[src/rtl/defines.v]
// Shared CSR addresses, reset polarity and mstatus field positions used by the trap sequencer.
`ifndef TRAP_SEQ_DEFINES_V
`define TRAP_SEQ_DEFINES_V

`define RST      1'b0

`define CSR_MSTATUS  12'h300
`define CSR_MTVEC    12'h305
`define CSR_MEPC     12'h341
`define CSR_MCAUSE   12'h342
`define CSR_MDISABLE 12'h000

`define MIE      3
`define MPIE     7
`define MPP_HI   12
`define MPP_LO   11

`endif

[src/rtl/trap_seq.sv]
// Trap entry / MRET sequencer: steals the csregfile port for a few cycles to save
// or restore mepc/mcause/mstatus and redirects the PC when done.
`include "defines.v"

module trap_seq (
   input  logic        clk,
   input  logic        rst,
   input  logic        trap_req,
   input  logic [31:0] trap_pc,
   input  logic [31:0] trap_cause,
   input  logic        mret_req,
   input  logic [11:0] core_csr_waddr,
   input  logic [31:0] core_csr_wdata,
   input  logic [11:0] core_csr_raddr,
   input  logic [31:0] csr_rdata,
   output logic [11:0] csr_waddr_o,
   output logic [31:0] csr_wdata_o,
   output logic [11:0] csr_raddr_o,
   output logic        ack_o,
   output logic        stall_o,
   output logic        redirect_o,
   output logic [31:0] redirect_pc_o
);

   localparam logic [2:0] IDLE     = 3'd0;
   localparam logic [2:0] T_EPC    = 3'd1;
   localparam logic [2:0] T_CAUSE  = 3'd2;
   localparam logic [2:0] T_STATUS = 3'd3;
   localparam logic [2:0] T_VEC    = 3'd4;
   localparam logic [2:0] M_STATUS = 3'd5;
   localparam logic [2:0] M_EPC    = 3'd6;

   logic [2:0]  state;
   logic [2:0]  state_nx;
   logic [31:0] pc_q;
   logic [31:0] cause_q;
   logic [31:0] shadow_q;
   logic [31:0] redirect_pc_q;

   logic        in_reset;
   logic        take_trap;
   logic        take_mret;
   logic [31:0] status_trap;
   logic [31:0] status_mret;
   logic [31:0] vec_pc;
   logic [31:0] redirect_target;

   assign in_reset  = (rst == `RST);
   // Requests are only looked at in IDLE; a trap always beats a simultaneous MRET.
   assign take_trap = !in_reset && (state == IDLE) && trap_req;
   assign take_mret = !in_reset && (state == IDLE) && !trap_req && mret_req;

   always_comb begin
      status_trap                  = shadow_q;
      status_trap[`MPIE]           = shadow_q[`MIE];
      status_trap[`MIE]            = 1'b0;
      status_trap[`MPP_HI:`MPP_LO] = 2'b11;

      status_mret                  = csr_rdata;
      status_mret[`MIE]            = csr_rdata[`MPIE];
      status_mret[`MPIE]           = 1'b1;
      status_mret[`MPP_HI:`MPP_LO] = 2'b11;
   end

   // Vectored mode only offsets interrupts; the shift drops cause[31:30] as intended.
   always_comb begin
      vec_pc = csr_rdata & ~32'h3;
      if ((csr_rdata[1:0] == 2'b01) && cause_q[31])
         vec_pc = vec_pc + (cause_q << 2);
   end

   always_comb begin
      state_nx = state;
      case (state)
         IDLE: begin
            if (take_trap)
               state_nx = T_EPC;
            else if (take_mret)
               state_nx = M_STATUS;
         end
         T_EPC:    state_nx = T_CAUSE;
         T_CAUSE:  state_nx = T_STATUS;
         T_STATUS: state_nx = T_VEC;
         T_VEC:    state_nx = IDLE;
         M_STATUS: state_nx = M_EPC;
         M_EPC:    state_nx = IDLE;
         default:  state_nx = IDLE;
      endcase
   end

   always_comb begin
      csr_waddr_o     = `CSR_MDISABLE;
      csr_wdata_o     = core_csr_wdata;
      csr_raddr_o     = `CSR_MDISABLE;
      redirect_o      = 1'b0;
      redirect_target = redirect_pc_q;
      case (state)
         IDLE: begin
            csr_raddr_o = core_csr_raddr;
            if (!(trap_req || mret_req))
               csr_waddr_o = core_csr_waddr;
         end
         T_EPC: begin
            csr_waddr_o = `CSR_MEPC;
            csr_wdata_o = pc_q & ~32'h3;
            csr_raddr_o = `CSR_MSTATUS;
         end
         T_CAUSE: begin
            csr_waddr_o = `CSR_MCAUSE;
            csr_wdata_o = cause_q;
         end
         T_STATUS: begin
            csr_waddr_o = `CSR_MSTATUS;
            csr_wdata_o = status_trap;
         end
         T_VEC: begin
            csr_raddr_o     = `CSR_MTVEC;
            redirect_o      = 1'b1;
            redirect_target = vec_pc;
         end
         M_STATUS: begin
            csr_raddr_o = `CSR_MSTATUS;
            csr_waddr_o = `CSR_MSTATUS;
            csr_wdata_o = status_mret;
         end
         M_EPC: begin
            csr_raddr_o     = `CSR_MEPC;
            redirect_o      = 1'b1;
            redirect_target = csr_rdata & ~32'h3;
         end
         default: ;
      endcase
      if (in_reset) begin
         csr_waddr_o = `CSR_MDISABLE;
         redirect_o  = 1'b0;
      end
   end

   assign ack_o         = take_trap || take_mret;
   assign stall_o       = !in_reset && (state != IDLE);
   assign redirect_pc_o = redirect_o ? redirect_target : redirect_pc_q;

   always_ff @(posedge clk) begin
      if (in_reset) begin
         state         <= IDLE;
         pc_q          <= 32'd0;
         cause_q       <= 32'd0;
         shadow_q      <= 32'd0;
         redirect_pc_q <= 32'd0;
      end else begin
         state <= state_nx;
         if (take_trap) begin
            pc_q    <= trap_pc;
            cause_q <= trap_cause;
         end
         if (state == T_EPC)
            shadow_q <= csr_rdata;
         if (redirect_o)
            redirect_pc_q <= redirect_target;
      end
   end

endmodule

[config.mk]
export PLATFORM = asap7
export DESIGN_NAME = trap_seq
export DESIGN_NICKNAME = d
export VERILOG_FILES = /design/src/rtl/trap_seq.sv
export VERILOG_INCLUDE_DIRS = /design/src /design/src/rtl
export SDC_FILE = /design/constraint.sdc
export NUM_CORES = 1
export LEC_CHECK = 0
export BUFFER_PORTS_ARGS = -buffer_cell BUFx4_ASAP7_75t_R
export CAP_MARGIN = 20
export CORE_MARGIN = 1
export CORE_UTILIZATION = 28
export CORNER = BC
export DETAILED_ROUTE_END_ITERATION = 10
export HOLD_SLACK_MARGIN = 15.0
export SETUP_SLACK_MARGIN = 2.0
export SYNTH_ARGS = -nofsm -noshare
export SYNTH_HDL_FRONTEND = slang
export SYNTH_SLANG_ARGS = --single-unit
[constraint.sdc]
# times in ps, capacitances in fF
create_clock -name clk -period 1175 [get_ports clk]
set_clock_uncertainty 20 [all_clocks]
set_input_delay 352.5 -clock clk [delete_from_list [all_inputs] [get_ports clk]]
set_output_delay 352.5 -clock clk [all_outputs]
set_load 0.5 [all_outputs]
==> out/qor.csv, run 1 <==
metric,value,unit
setup tns final,0,ps
main area contributors after synthesis,"DFFHQNx1 26%, OA211x2 10%, AO21x1 6.6%",
Avg Inst Size Synth,0.123,um2
Core Box Area,496,um2
DRC,0,
hold depth,1,
grt total ovfl,0,
Pre-antenna DRT Iters,4,
CP Class,primary input to primary output,
largest net degree at the start of global routing,121,
Final Wtd Congestion,0.592,
clk buf depth,2,
"Seq/Total Area, Yosys",0.260,
IO Pins,247,
Ant. Diodes,0,
die area,598,um2
Post-synth top cells,"126 x DFFHQNx1, 125 x OA211x2, 106 x AO21x1",
Yosys reg bits,126,
synth unique cells,47,
fin cells,1499,
most frequent cell after synthesis,DFFHQNx1,
post-synth top area share,0.260,
master cell of the clock root buffer,BUFx8,
Placement Rows,82,
# Post-CTS Setup Buffers,0,
Nets,1479,
cell count after synthesis,1149,
final wirelength,4.81,mm
P&R area growth vs syn,21.8,%
Worst setup EP type,primary output,
1st-iter DRT viols,261,
Die Wd,24.5,um
Syn Nets,1306,
Synth Flop Type,DFFHQNx1,
final critical-path share of the clock period,0.851,
all-layer global routing usage,0.0960,
port buffer count,244,
Yosys warnings,1,
max-cap violation count,0,
TritonCTS Buffers,17,
worst skew pair latency,65,ps
outcome,completed,
ys async rst share,0,
Worst Path Required,803,ps
number of global-route vias before repair,11100,
via count,12400,
M4 WL,572,um
HPWL Detailed,3.56,mm
Peak supply drop,0.00154,V
wire per inst,3.21,um
CTS Sinks,126,
worst-case reg-to-reg path depth,6,
Die H,24.5,um
endpoints failing hold,0,
CTS tree,done,
Worst Path Arrival,628,ps
Max Slew Vio Count,0,
RSZ-0062 raised after global routing,no,
WL M3,2.14,mm
biggest area consumer among synthesized cells,DFFHQNx1,
Max Fclk,1.00,GHz
Worst setup SP type,primary input,
P per Cell Area,4010,mW/mm2
Leakage,118,nW
Least-Margin Pin Slew,195,ps
Setup-failing EPs final,0,
Post-Syn Area,141,um2
"Max FO, Critical Path",18,
crit path time final,1000,ps
wl on M2,1.89,mm
placed insts,1467,
clock slew at reported path FFs,10,ps
Hold Path Class,flip-flop to flip-flop,
fraction of layout cells with a size suffix above 1,0.506,
Routed Antenna Nets,0,
Worst slew margin,0.391,
post_cts resized,0,
Initial Utilization,0.285,
H-tree depth,4,
first-pass GRT wire length,6.91,mm
# hold bufs at CTS,0,
drt via density,8.26,
-- through the flow --
step / worst slack, ps / power (mW) / utilization / hold WS [ps] / cell area [um2]
floorplan: 244 / 0.356 / - / 20.9 / 141
global placement: 174 / 0.419 / 0.331 / 22.0 / 164
detailed placement: 175 / 0.420 / 0.331 / 22.2 / 164
CTS: 174 / 0.691 / 0.347 / 22.9 / 172
global route: 162 / 0.707 / 0.347 / 24.0 / 172
finish: 175 / 0.690 / 0.347 / 22.7 / 172
-- flip-flops by register name, summed over array words and instances (netlist names) --
name / cells
pc_q: 30
redirect_pc_q: 32
shadow_q: 29
state: 3
cause_q: 32
-- routing by layer --
metal,GRT usage,vias up,share of wire
M6,0,0,0
M3,0.179,868,0.44
M4,0.0420,164,0.12
M5,0.0284,0,0.044
M2,0.221,6848,0.39
M7,0,-,0
M1,-,4507,-
-- path summary, 6_finish.rpt --
kind                                start                           end  slack, ps
max reg2reg         state[1]$_SDFFE_PN0P_       cause_q[9]$_SDFFE_PN0P_        658
min          redirect_pc_q[13]$_SDFF_PN0_  redirect_pc_q[13]$_SDFF_PN0_         23
max                                   rst             redirect_pc_o[27]        175
min reg2reg  redirect_pc_q[13]$_SDFF_PN0_  redirect_pc_q[13]$_SDFF_PN0_         23
-- power by group --
group | total, mW | switching (mW) | internal, mW | leakage (nW)
Combinational | 0.221 | 0.0990 | 0.121 | 89.3
Sequential | 0.196 | 0.0131 | 0.183 | 20.6
Clock | 0.273 | 0.0855 | 0.188 | 7.88
Total | 0.690 | 0.198 | 0.492 | 118
-- kinds of logic (layout without fill, tap and decap cells) --
logic type | Yosys count | count (layout) | share of synthesized area
buffers and inverters | 192 | 378 | 0.0858
DFF | 126 | 126 | 0.260
xor gates and xnor gates | 57 | 57 | 0.0647
and+or+nand+nor | 314 | 314 | 0.201
AOI/OAI and AO/OA | 449 | 449 | 0.378
adders and majority gates | 11 | 11 | 0.0107
-- cell type report --
cell class              count  area, um2
well taps                 164       4.78
flip-flops and latches    126       36.7
multi-input cells         831       92.5
repair buffers            255       25.9
inverters                  91       4.11
fillers                  2332        324
clock buffers              27       7.61
clock inverters             5      0.394
-- cell usage in the layout, fill, tap and decap left out, types with 4 or more instances in the layout --
cell type and instances:
AO22x1 8, BUFx2 4, OAI22x1 23, AND2x2 94, DFFHQNx1 126, INVx3 4
BUFx16f 16, OA22x2 24, BUFx4 244, AO32x1 11, MAJx2 10, NAND2x1 88
AOI211x1 11, OAI21x1 21, INVx1 86, OA211x2 125, AO21x1 106, BUFx3 10
XOR2x2 5, OR2x2 7, AOI22x1 15, NOR2x1 17, AO31x2 4, AND3x1 47
OA21x2 42, AO221x1 27, OR3x1 25, OR4x1 5, AOI21x1 21, AND4x1 12
XNOR2x2 52
-- critical path, cell delays in order --
cell	delay (ps)
BUFx4	20
INVx1	31
OR3x1	29
INVx1	51
BUFx3	39
AND2x2	27
OA21x2	18
AO221x2	22
BUFx4	19
Note: power is estimated with default switching activity, not from simulation.
==> run 2: changes to the inputs <==
Settings changed: REMOVE_ABC_BUFFERS from default to 1.
==> out/qor.csv, run 2 (synthesis results as in run 1) <==
metric,value,unit
RSZ-0062 raised after global routing,no,
DRC,0,
TritonCTS Buffers,17,
P per Cell Area,4090,mW/mm2
setup tns final,0,ps
"commonest non-fill, non-tap cell in the layout",BUFx4,
H-tree depth,4,
Nets,1479,
CTS Sinks,126,
Worst setup EP type,primary output,
all-layer global routing usage,0.0997,
P&R area growth vs syn,22.1,%
Peak supply drop,0.00138,V
Pre-antenna DRT Iters,4,
first-pass GRT wire length,7.02,mm
Sw Share,0.289,
Die Wd,24.5,um
fill cell count,2436,
combinational power share,0.314,
IO Pins,247,
crit path time final,1006,ps
wire per inst,3.30,um
clock slew at reported path FFs,9,ps
WL M3,2.24,mm
final critical-path share of the clock period,0.856,
Worst Path Required,803,ps
outcome,completed,
Worst Path Arrival,633,ps
CTS tree,done,
Worst setup SP type,primary input,
M4 WL,513,um
Reg power frac,0.280,
post_cts resized,0,
Ant. Diodes,0,
Setup-failing EPs final,0,
Routed Antenna Nets,0,
die area,598,um2
1st-iter DRT viols,263,
grt total ovfl,0,
port buffer count,244,
Hold WS,22.5,ps
final wirelength,4.94,mm
Leakage,118,nW
worst skew pair latency,64,ps
HPWL Detailed,3.45,mm
# Post-CTS Setup Buffers,0,
Final Wtd Congestion,0.570,
Initial Utilization,0.285,
fraction of layout cells with a size suffix above 1,0.507,
"commonest cells after routing, fill and taps aside","244 x BUFx4, 125 x OA211x2, 125 x DFFHQNx1",
Die H,24.5,um
Max Fclk,0.994,GHz
number of global-route vias before repair,11300,
"Max FO, Critical Path",48,
slowest CP cell,INVx1,
Placement Rows,82,
Max stage delay on crit path,44,ps
CP Class,primary input to primary output,
Core Box Area,496,um2
Least-Margin Pin Slew,237,ps
max-cap violation count,0,
crit path cell chain,"BUFx4, INVx1, OR3x1, BUFx3, NAND2x1, AND4x1, AO21x1, OR3x1, BUFx4",
via count,12400,
drt via density,8.25,
largest net degree at the start of global routing,85,
wl on M2,1.98,mm
clk buf depth,2,
Clk pwr share,0.406,
Hold Path Class,flip-flop to flip-flop,
endpoints failing hold,0,
Max Slew Vio Count,0,
Worst slew margin,0.260,
master cell of the clock root buffer,BUFx8,
# hold bufs at CTS,0,
biggest regs,"cause_q (32), redirect_pc_q (32), pc_q (30)",
Switch Pwr,204,uW
Pint,502,uW
run 2: cell types whose count changed in the layout (fill, tap and decap cells not counted), sizes merged:
cell  previous run  this run
INV             96        98
BUF            282       279
run 2: power by group through the flow:
stage	clock (mW)	sequential, mW	combinational [mW]
global placement	0	0.202	0.220
floorplan	0	0.202	0.146
CTS	0.290	0.197	0.222
finish	0.287	0.197	0.222
global route	0.296	0.198	0.231
detailed placement	0	0.202	0.221
run 2: metrics by stage:
stage / instance area [um2] / cells / power [mW] / utilization / setup WS, ps
3_5_place_dp: 164 / 1467 / 0.423 / 0.331 / 174
2_1_floorplan: 133 / 1048 / 0.348 / - / 118
4_1_cts: 172 / 1498 / 0.709 / 0.348 / 173
3_3_place_gp: 164 / 1467 / 0.422 / 0.331 / 175
6_report: 172 / 1498 / 0.706 / 0.348 / 169
5_1_grt: 172 / 1498 / 0.725 / 0.348 / 157
run 2: final timing paths:
kind	startpoint	end	slack [ps]	cells past startpoint
hold reg to reg	redirect_pc_q[23]$_SDFF_PN0_	redirect_pc_q[23]$_SDFF_PN0_	23	1
setup reg to reg	state[0]$_SDFFE_PN0P_	pc_q[13]$_SDFFE_PN0P_	630	6
setup / recovery	rst	redirect_pc_o[17]	169	9
hold / removal	redirect_pc_q[23]$_SDFF_PN0_	redirect_pc_q[23]$_SDFF_PN0_	23	1
run 2: area by class of cell:
cell class | count | area [um2] | share of cell area
inverter | 91 | 4.11 | 0.0238
timing repair buffer | 255 | 25.9 | 0.150
sequential | 126 | 36.8 | 0.213
multi-input combinational | 831 | 92.5 | 0.536
tap | 164 | 4.78 | 0.0277
clock inverter | 7 | 0.642 | 0.00372
clock buffer | 24 | 7.76 | 0.0450
run 2: routing by layer:
metal	GRT usage	up-vias
M3	0.189	843
M5	0.0334	2
M6	0	0
M4	0.0389	153
M7	0	-
M1	-	4506
M2	0.227	6858
run 2: worst max-delay path: cells and delay by family:
kind	cells	cell delay (ps)
buffers and inverters	4	131
AND/OR/NAND/NOR	4	105
AO/OA/AOI/OAI	1	12
==> run 3: changes to the inputs <==
Settings changed: PLACE_DENSITY from default to 0.57.
==> out/qor.csv, run 3 (synthesis results as in run 1) <==
metric,value,unit
final critical-path share of the clock period,0.867,
largest net degree at the start of global routing,77,
clk buf depth,2,
Final Wtd Congestion,0.575,
wire per inst,3.29,um
number of global-route vias before repair,11200,
"commonest cells after routing, fill and taps aside","244 x BUFx4, 125 x OA211x2, 125 x DFFHQNx1",
HPWL Detailed,3.45,mm
# Post-CTS Setup Buffers,0,
Leakage,117,nW
IO Pins,247,
M4 WL,519,um
CP Class,primary input to primary output,
Max stage delay on crit path,46,ps
Worst Path Arrival,647,ps
RSZ-0062 raised after global routing,no,
TritonCTS Buffers,17,
Die H,24.5,um
drt via density,8.20,
Die Wd,24.5,um
Core Box Area,496,um2
Setup-failing EPs final,0,
clock slew at reported path FFs,10,ps
"commonest non-fill, non-tap cell in the layout",BUFx4,
"Max FO, Critical Path",56,
final design utilization,0.345,
Worst Path Required,803,ps
max-cap violation count,0,
Initial Utilization,0.285,
biggest regs,"cause_q (32), redirect_pc_q (32), pc_q (30)",
post_cts resized,0,
all-layer global routing usage,0.0996,
Peak supply drop,0.00121,V
fill cell count,2464,
DP Area,164,um2
worst skew pair latency,62,ps
P per Cell Area,3870,mW/mm2
final wirelength,4.93,mm
endpoints failing hold,0,
Least-Margin Pin Slew,197,ps
Ant. Diodes,0,
Worst setup EP type,primary output,
Hold WS,22.6,ps
outcome,completed,
via count,12300,
crit path time final,1019,ps
Max Slew Vio Count,0,
H-tree depth,4,
crit path cell chain,"BUFx4, INVx1, OR3x1, BUFx3, NAND2x1, AND4x1, AO21x1, OR3x1, BUFx4",
first-pass GRT wire length,7.01,mm
Routed Antenna Nets,0,
Max Fclk,0.981,GHz
Placement Rows,82,
Worst setup SP type,primary input,
port buffer count,244,
wl on M2,2.04,mm
P&R area growth vs syn,21.1,%
master cell of the clock root buffer,BUFx8,
grt total ovfl,0,
Worst slew margin,0.384,
slowest CP cell,INVx1,
Pre-antenna DRT Iters,4,
fraction of layout cells with a size suffix above 1,0.507,
DRC,0,
WL M3,2.18,mm
Final Cell Area,171,um2
# hold bufs at CTS,0,
Hold Path Class,flip-flop to flip-flop,
setup tns final,0,ps
1st-iter DRT viols,295,
Nets,1480,
highest metal used,M5,
die area,598,um2
CTS tree,done,
CTS Sinks,126,
run 3: cell type report:
type	count	area (um2)	share of cell area
multi-input cells	831	92.5	0.540
well taps	164	4.78	0.0279
clock buffers	27	6.78	0.0396
flip-flops and latches	126	36.8	0.215
repair buffers	256	26.0	0.152
inverters	91	4.11	0.0240
clock inverters	3	0.219	0.00128
run 3: through the flow:
stage / setup WS (ps) / total power, mW / instances
final: 156 / 0.662 / 1498
after global routing: 145 / 0.683 / 1498
after CTS: 166 / 0.667 / 1498
after detailed placement: 166 / 0.423 / 1468
after global placement: 164 / 0.422 / 1468
after floorplan: 118 / 0.348 / 1048
run 3: final timing paths:
path,from,end,slack [ps],cells after the start
max,rst,redirect_pc_o[17],156,9
min,redirect_pc_q[23]$_SDFF_PN0_,redirect_pc_q[23]$_SDFF_PN0_,23,1
max reg2reg,state[1]$_SDFFE_PN0P_,pc_q[25]$_SDFFE_PN0P_,659,8
min reg2reg,redirect_pc_q[23]$_SDFF_PN0_,redirect_pc_q[23]$_SDFF_PN0_,23,1
run 3: worst max-delay path: cells and delay by family:
kind | cells | cell delay (ps)
buf+inv | 4 | 132
simple gates | 4 | 109
compound gates | 1 | 12
run 3: where the power goes:
group | switching, mW | leakage (nW) | total (mW) | internal, mW
clock network | 0.0819 | 6.77 | 0.244 | 0.162
registers | 0.0119 | 20.6 | 0.195 | 0.184
logic | 0.101 | 89.3 | 0.223 | 0.122
run 3: layer usage:
metal | global-route usage | vias to the layer above
M2 | 0.233 | 6801
M5 | 0.0294 | 0
M6 | 0 | 0
M7 | 0 | -
M4 | 0.0418 | 141
M3 | 0.184 | 834
M1 | - | 4507
